==> src/rtl/led_ctrl_frontend.sv <==
// Button front end for an LED shifter: synchronizes and debounces two push
// buttons, emits one-cycle press strobes and holds the run/speed mode state.
module led_ctrl_frontend #(
    parameter int DB_DIV   = 16,
    parameter int DB_DEPTH = 4
) (
    input  logic clk,
    input  logic rst,
    input  logic btn_en,
    input  logic btn_speed,
    output logic en,
    output logic speed,
    output logic pulse_en,
    output logic pulse_speed
);

    typedef enum logic [1:0] {
        PAUSE_FAST = 2'b00,
        PAUSE_SLOW = 2'b01,
        RUN_FAST   = 2'b10,
        RUN_SLOW   = 2'b11
    } state_t;

    logic [1:0]          btn_raw;
    logic [1:0]          sync_p0;
    logic [1:0]          sync_p1;
    logic [DB_DIV-1:0]   tick_cnt;
    logic                tick;
    logic [DB_DEPTH-1:0] samp_en_p2;
    logic [DB_DEPTH-1:0] samp_speed_p2;
    logic [1:0]          lvl_p3;
    logic [1:0]          lvl_p4;
    state_t              state;

    assign btn_raw = {btn_speed, btn_en};
    assign tick    = &tick_cnt;

    // Hysteresis: only a full window of agreeing samples moves the level.
    function automatic logic next_level(input logic [DB_DEPTH-1:0] s, input logic cur);
        if (&s)
            return 1'b1;
        else if (~|s)
            return 1'b0;
        else
            return cur;
    endfunction

    function automatic logic is_run(input state_t s);
        return (s == RUN_FAST) || (s == RUN_SLOW);
    endfunction

    function automatic logic is_slow(input state_t s);
        return (s == PAUSE_SLOW) || (s == RUN_SLOW);
    endfunction

    function automatic state_t next_state(input state_t s, input logic t_run, input logic t_spd);
        logic run;
        logic slow;
        run  = is_run(s) ^ t_run;
        slow = is_slow(s) ^ t_spd;
        case ({run, slow})
            2'b00:   return PAUSE_FAST;
            2'b01:   return PAUSE_SLOW;
            2'b10:   return RUN_FAST;
            default: return RUN_SLOW;
        endcase
    endfunction

    always_ff @(posedge clk or negedge rst) begin
        if (!rst) begin
            sync_p0       <= '0;
            sync_p1       <= '0;
            tick_cnt      <= '0;
            samp_en_p2    <= '0;
            samp_speed_p2 <= '0;
            lvl_p3        <= '0;
            lvl_p4        <= '0;
            pulse_en      <= 1'b0;
            pulse_speed   <= 1'b0;
        end else begin
            // p0/p1: two-flop synchronizer
            sync_p0  <= btn_raw;
            sync_p1  <= sync_p0;
            tick_cnt <= tick_cnt + 1'b1;
            // p2: sample window, advanced once per tick
            if (tick) begin
                samp_en_p2    <= {samp_en_p2[DB_DEPTH-2:0], sync_p1[0]};
                samp_speed_p2 <= {samp_speed_p2[DB_DEPTH-2:0], sync_p1[1]};
            end
            // p3/p4: debounced level and its previous value for edge detect
            lvl_p3[0] <= next_level(samp_en_p2, lvl_p3[0]);
            lvl_p3[1] <= next_level(samp_speed_p2, lvl_p3[1]);
            lvl_p4    <= lvl_p3;
            pulse_en    <= lvl_p3[0] & ~lvl_p4[0];
            pulse_speed <= lvl_p3[1] & ~lvl_p4[1];
        end
    end

    // Outputs decode the next state so they move on the same edge as the state.
    always_ff @(posedge clk or negedge rst) begin
        if (!rst) begin
            state <= PAUSE_FAST;
            en    <= 1'b0;
            speed <= 1'b0;
        end else begin
            state <= next_state(state, pulse_en, pulse_speed);
            en    <= is_run(next_state(state, pulse_en, pulse_speed));
            speed <= is_slow(next_state(state, pulse_en, pulse_speed));
        end
    end

endmodule

==> config.mk <==
export PLATFORM = asap7
export DESIGN_NAME = led_ctrl_frontend
export DESIGN_NICKNAME = d
export VERILOG_FILES = /design/src/rtl/led_ctrl_frontend.sv
export SDC_FILE = /design/constraint.sdc
export NUM_CORES = 1
export LEC_CHECK = 0
export BUFFER_PORTS_ARGS = -buffer_cell BUFx2_ASAP7_75t_R
export CORE_MARGIN = 1
export CORE_UTILIZATION = 45
export CORNER = WC
export DETAILED_ROUTE_END_ITERATION = 7
export PLACE_DENSITY = 0.75
export SETUP_SLACK_MARGIN = 15.0
export SLEW_MARGIN = 20
export SYNTH_ARGS = -nofsm -noshare
export SYNTH_HDL_FRONTEND = slang
export SYNTH_SLANG_ARGS = --single-unit
==> constraint.sdc <==
# times in ps, capacitances in fF
create_clock -name clk -period 856 [get_ports clk]
set_input_delay 42.8 -clock clk [delete_from_list [all_inputs] [get_ports clk]]
set_output_delay 42.8 -clock clk [all_outputs]
set_load 5 [all_outputs]
---- Word level (Yosys, flattened, before mapping) ----
Index checks and enable logic that the tools add are counted.
word-level totals
  register bits after elaboration ......... 38
  bits of input ports ..................... 4
  logic and storage cells ................. 45
operators by class
  add/subtract/negate cells ............... 1
  equal/unequal tests ..................... 10
  multiplexer cells ....................... 5
  bitwise operators ....................... 6
  reductions and logical operators ........ 10
operators by type and width
  cell                                                              number
  16-bit by 1-bit adder with 16-bit output (second input constant)  1
  16-bit AND reduction                                              1
  2-bit == test (second input constant)                             5
  4-bit AND reduction                                               2
  4-bit OR reduction                                                2
  2-bit by 1-bit == test with 1-bit output (second input constant)  3
  2-bit case mux with 3 select lines                                1
  1-bit logical OR                                                  4
  1-bit two-way mux                                                 4
  2-bit inequality test (second input constant)                     2
  1-bit AND                                                         2
  2-bit zero test                                                   1
  1-bit NOT                                                         2
  1-bit bitwise XOR                                                 2

---- Logic depth before layout (Yosys ltp) ----
Gate-level depths: netlist of the first run.
  depth after elaboration ................. 7
  depth in mapped cells ................... 5
  depth with buffers taken out ............ 4

---- Worst setup path after synthesis of the first run ----
Ideal clock, no wire load.
  kind .................................... register to register
  start ................................... register tick_cnt[0]
  end ..................................... register tick_cnt[13]
  data arrival time ....................... 412.5 ps
  required time ........................... 821.8 ps
  slack ................................... 409.2 ps
  cell stages (with the launch flop) ...... 5
  buffers on the path ..................... 0
  period minus slack after synthesis ...... 446.8 ps
  cells stage by stage .................... DFFASRHQNx1 -> OR4x2 -> OR4x2 -> OR4x2 -> XOR2x2
between the ends
  longest elaborated chain between the ends .. 1
RTL lines
  what                                      line  RTL
  start, declared                           27    logic [DB_DIV-1:0] tick_cnt;
  start signal, assigned                    84    tick_cnt <= tick_cnt + 1'b1;
  16-bit by 1-bit adder with 16-bit output  84
No other way between the ends.
A chain may end at the register's enable or synchronous reset.

---- Worst setup path after layout of the first run ----
  start ................................... register tick_cnt[0]
  end ..................................... register samp_en_p2[2]
between the ends
  longest elaborated chain between the ends .. 1
RTL lines
  what                  line  RTL
  16-bit AND reduction  36    assign tick = &tick_cnt;
  end signal, assigned  87    samp_en_p2 <= {samp_en_p2[DB_DEPTH-2:0], sync_p1[0]};
  end, declared         29    logic [DB_DEPTH-1:0] samp_en_p2;
No other way between the ends.

==> results of run 1 <==
## sequential cells by signal, summed over array words and instances (netlist names)
signal and cells:
sync_p0 2, en 1, lvl_p3 2, tick_cnt 16, samp_speed_p2 4, lvl_p4 2
sync_p1 2, state 1, samp_en_p2 4, pulse_speed 1, pulse_en 1
## synth_stat cells
cell	n
AND2x2	6
AND3x1	2
AND4x1	8
AO21x1	2
AOI21x1	9
BUFx6f	1
DFFASRHQNx1	36
INVx1	9
NOR2x1	2
OAI21x1	5
OR2x2	1
OR2x4	1
OR3x1	7
OR4x1	3
OR4x2	3
OR5x2	1
TIEHIx1	1
XNOR2x2	2
XOR2x2	11
## cells by family after synthesis
kind of cell / Yosys count / synth area share [%]
other cells: 1 / 0.204
compound gates: 16 / 8.44
flops: 36 / 63.7
xor+xnor: 13 / 9.73
buf+inv: 10 / 2.52
simple gates: 34 / 15.4
## report_power, final
| group | internal, mW | total, mW | switching (mW) |
|---|---|---|---|
| Combinational | 0.000726 | 0.00274 | 0.00184 |
| Sequential | 0.0232 | 0.0234 | 0.0000621 |
| Clock | 0.00948 | 0.0211 | 0.0116 |
| Total | 0.0334 | 0.0472 | 0.0135 |
## repair_timing
| item | in CTS | in global routing |
|---|---|---|
| hold buffers | 4 | 3 |
| resized for setup | 0 | 0 |
| endpoints found under the hold margin | 2 | 9 |
## path summary, 6_finish.rpt
check / start / to / slack [ps] / cells after the start
setup reg to reg: tick_cnt[0] / samp_en_p2[2] / 369 / 4
min in group asynchronous: rst / state[0] / 23 / 4
hold reg to reg: sync_p0[0] / sync_p1[0] / 69 / 1
max in group asynchronous: rst / samp_speed_p2[1] / 762 / 5
hold / removal: btn_en / sync_p0[0] / 12 / 3
setup / recovery: tick_cnt[0] / samp_en_p2[2] / 369 / 4
## cell type report
type	instances	area (um2)	share of cell area, %
Tie cell	36	1.57	6.00
Multi-Input combinational cell	63	7.19	27.4
Inverter	9	0.394	1.50
Timing Repair Buffer	16	1.31	5.00
Sequential cell	36	13.6	52.0
Clock buffer	8	0.685	2.61
Tap cell	50	1.46	5.55
## critical path: cells and delay by family, from the launching register on
kind / cells / cell delay (ps)
simple gates: 3 / 298
compound gates: 1 / 30
flops: 1 / 125
## layer usage
metal | up-vias | global-route usage (%)
M2 | 657 | 9.95
M6 | 0 | 0
M3 | 50 | 10.8
M7 | - | 0
M1 | 452 | -
M4 | 8 | 2.59
M5 | 0 | 1.50
## through the flow
step | total power, mW | worst slack, ps | instance area, um2
6_report | 0.0472 | 369 | 26.3
3_3_place_gp | 0.0261 | 385 | 24.8
5_1_grt | 0.0490 | 356 | 26.3
3_5_place_dp | 0.0261 | 375 | 24.8
4_1_cts | 0.0473 | 368 | 25.7
2_1_floorplan | 0.0252 | 409 | 22.9
==> metrics.md, run 1 <==
| Metric | Value |
|---|---|
| Worst skew pair latency | about 76 ps |
| I/O pin cnt | 8 |
| M4 wire len | 23 um |
| Largest net degree at the start of global routing | 37 |
| Drt via density | about 5.4 |
| First-pass GRT wire length | roughly 500 um |
| Synth Instances | 110 |
| First drt pass iteration count | 2 |
| Leak | 254 nW |
| Fin util | 56.7% |
| Final Hold Slack | 12.0 ps |
| Share of layout cells above drive strength 1 | 29.2% |
| Htree depth | 2 |
| # Post-CTS Setup Buffers | 0 |
| Dominant cell type by area after synthesis | DFFASRHQNx1 |
| Critical Path Fanout Max | 8 |
| Slowest CP cell | DFFASRHQNx1 |
| Dpl hpwl | approximately 210 um |
| CTS buffer count | 5 |
| Max_cap viols | 0 |
| Fin. Hold Viols | 0 |
| Post-synth top area share | 63.7% |
| RSZ-0062 raised after global routing | no |
| Gp weighted congestion | 0.481 |
| Synth warn | 1 |
| CP Class | flip-flop to flip-flop |
| Actual slew at the worst max-slew pin | approximately 130 ps |
| Via count | 1167 |
| Area Growth Syn to Fin | 22.6% |
| Clock slew at reported path FFs | 47 ps |
| CTS tree | built |
| Hold crit path type | input port to flip-flop |
| DRC marker count from the first detailed-route iteration | 23 |
| Core box area | approximately 46 um2 |
| Post-route ant nets | 0 |
| Clock Path Buffers | 2 |
| Library cells used by synthesis | 19 |
| Final Cycle Share | between 50% and 60% |
| Sequential element share of the synthesized area | 63.7% |
| #FFs+latches synth | 36 |
| Filler instances | 228 |
| PD cells | 1800 mW/mm2 |
| Die width | between 8 and 9 um |
| Vias in the first global route | ~1200 |
| NumNets Final | about 170 |
| Final worst path period need | 487 ps |
| Worst-case clock skew | 7.03 ps |
| Crit-path max cell delay | 125 ps |
| Sink Count | 36 |
| Cell repeated most along the worst path | OR4x2 |
| Final WL | 289 um |
| Gr ovfl total | 0 |
| Slew Limit Fails | 0 |
| Row count | 25 |
| CP Launch Type | flip-flop |
| Die Area | 79.2 um2 |
| Final Setup Violations | 0 |
| Gr usage total | 5.10% |
| Number of cells after detailed placement | 201 |
| Critical path required time | about 900 ps |
| Max layer used | M5 |
| Wire per inst | 1.33 um |
| M3 WL | 156 um |
| Syn_area_per_cell | just under 0.2 um2 |
| Fin Setup TNS | 0 ps |
| Worst vdd ir | around 0.00045 V |
| Die height | between 8 and 9 um |
| # DRC | 0 |
| Initial Util | 46.3% |
| Outcome | complete, no violations |
| Crit path arrival time | 531 ps |
| Port buffer count | 7 |
| Root Buffer Master | BUFx2 |
| Top post-synthesis cells by area | DFFASRHQNx1 (64%), XOR2x2 (8.2%), AOI21x1 (4.9%) |
| Antenna diode count | 0 |
| Slew Limit Headroom | 60.3% |
| Crit-path cells | OR4x2 -> OR4x2 -> OR4x1 -> AOI21x1 |
| Most frequent cells in the layout | DFFASRHQNx1 (36), TIEHIx1 (36), BUFx2 (21) |
| Cell Area, Synth | 21.4 um2 |
| WL M2 | between 100 and 150 um |
| Crit path capture type | flip-flop |
| Max frequency | 2050 MHz |
| Post-Layout Cell Count | 218 |
Power figures use the tool's default switching activity.
==> inputs of run 2 (changes only) <==
==> constraint.sdc (replaced) <==
# times in ps, capacitances in fF
create_clock -name clk -period 510 [get_ports clk]
set_input_delay 25.5 -clock clk [delete_from_list [all_inputs] [get_ports clk]]
set_output_delay 25.5 -clock clk [all_outputs]
set_load 5 [all_outputs]
==> run 2 against run 1 <==
  * Sequential share of layout area fell by 0.85 points
  * Critical path type unchanged
  * First-iteration DRC count shrank 43%
  * Non-clock buffer count is 5 higher
  * Power grew 68%
  * Critical endpoint is now samp_en_p2[1]
  * Worst setup slack lost 330 ps
  * Largest cell class unchanged
  * Highest routed layer unchanged
  * Die area is the same
  * Register-to-register slack got worse by 330 ps
  * Flip-flop and latch count stayed put
==> metrics.md, run 2 (same netlist as run 1, synthesis figures left out) <==
| Metric | Value |
|---|---|
| Slew Limit Fails | 0 |
| Drt via density | 5.35 |
| PD cells | 2970 mW/mm2 |
| Outcome | complete, no violations |
| Critical path required time | between 500 and 600 ps |
| Die width | roughly 8.9 um |
| Largest net degree at the start of global routing | 37 |
| Gp weighted congestion | roughly 0.48 |
| Total Power | between 0.07 and 0.08 mW |
| Largest reg by FF count | tick_cnt |
| Port buffer count | 7 |
| Fin. Hold Viols | 0 |
| Vias in the first global route | 1128 |
| Max frequency | 2120 MHz |
| Clock slew at reported path FFs | roughly 47 ps |
| Worst-case clock skew | around 8 ps |
| Htree depth | 2 |
| Core box area | between 40 and 50 um2 |
| Critical Path Fanout Max | 8 |
| Area Growth Syn to Fin | 24.6% |
| Gr ovfl total | 0 |
| Crit path arrival time | 515 ps |
| Post-CTS resize count | 0 |
| Wire per inst | between 1 and 1.5 um |
| Worst skew pair latency | 75 ps |
| Final Cycle Share | 92.4% |
| I/O pin cnt | 8 |
| CP Class | flip-flop to flip-flop |
| Worst vdd ir | 0.00122 V |
| NumNets Final | 176 |
| CP Launch Type | flip-flop |
| Gr usage total | 4.87% |
| Root Buffer Master | BUFx2 |
| Initial Util | 46.3% |
| First drt pass iteration count | 2 |
| Biggest regs | tick_cnt x16, samp_en_p2 x4, samp_speed_p2 x4 |
| CTS tree | built |
| First-pass GRT wire length | between 400 and 500 um |
| DRC marker count from the first detailed-route iteration | 13 |
| # DRC | 0 |
| # Post-CTS Setup Buffers | 0 |
| Slew Limit Headroom | 61.0% |
| Most frequent cells in the layout | DFFASRHQNx1 (36), TIEHIx1 (36), BUFx2 (25) |
| Clock Path Buffers | 2 |
| Crit path capture type | flip-flop |
| CTS buffer count | 5 |
| Share of layout cells above drive strength 1 | between 30% and 40% |
| Max reg flops | 16 |
| Final Setup Violations | 0 |
| Antenna diode count | 0 |
| Final WL | 272 um |
| Post-route ant nets | 0 |
| RSZ-0062 raised after global routing | no |
| Dpl hpwl | 196 um |
| Max_cap viols | 0 |
| Actual slew at the worst max-slew pin | around 120 ps |
| Die height | around 8.9 um |
| Via count | 1187 |
| Fin Setup TNS | 0 ps |
| Leak | 263 nW |
| Die Area | about 80 um2 |
| Sink Count | 36 |
| Filler instances | 226 |
| Hold crit path type | input port to flip-flop |
| Final worst path period need | about 470 ps |
| Cts hold-fix bufs | 7 |
| Row count | 25 |
## run 2: cell count changes in the layout (fill, tap and decap cells not counted), sizes merged
cell,before,now
BUF,24,28
## run 2: cell type report
cell class | count | area (um2) | share of cell area (%)
tie | 36 | 1.57 | 5.90
inverter | 9 | 0.394 | 1.47
timing repair buffer | 21 | 1.79 | 6.72
sequential | 36 | 13.6 | 51.1
tap | 50 | 1.46 | 5.46
clock buffer | 7 | 0.642 | 2.40
multi-input combinational | 63 | 7.19 | 26.9
## run 2: worst paths after layout
check,startpoint,endpoint,slack [ps],depth (start not counted)
min reg2reg,sync_p0[1],sync_p1[1],67,1
max in group asynchronous,rst,tick_cnt[9],441,5
max reg2reg,tick_cnt[2],samp_en_p2[1],39,4
max,tick_cnt[2],samp_en_p2[1],39,4
min in group asynchronous,rst,tick_cnt[12],35,5
min,btn_speed,sync_p0[1],22,4
## run 2: metrics by stage
step,utilization (%),hold WS [ps],instances,instance area [um2],setup slack (ps)
floorplan,-,-2.75,145,22.9,63.2
global placement,53.8,32.7,203,24.9,54.7
detailed placement,53.8,32.6,203,24.9,48.1
CTS,56.3,12.1,217,26.1,38.2
global route,57.7,13.4,222,26.7,27.1
finish,57.7,21.7,222,26.7,38.6
## run 2: layer usage
metal	wire length (um)	up-vias	GRT usage (%)
M1	-	461	-
M2	105	684	9.63
M3	140	35	10.0
M4	20	7	2.48
M5	5	0	1.66
M6	0	0	0
M7	0	-	0
## run 2: critical path, stage by stage, from the launching register on
cell,delay (ps)
DFFASRHQNx1,114
OR4x2,93
OR4x2,93
OR4x1,108
AOI21x1,29
## run 2: report_power, final
part | internal, mW | switching, mW | total (mW)
Sequential | 0.0390 | 0.0000959 | 0.0392
Combinational | 0.00168 | 0.00312 | 0.00499
Clock | 0.0157 | 0.0193 | 0.0350
Total | 0.0564 | 0.0225 | 0.0792
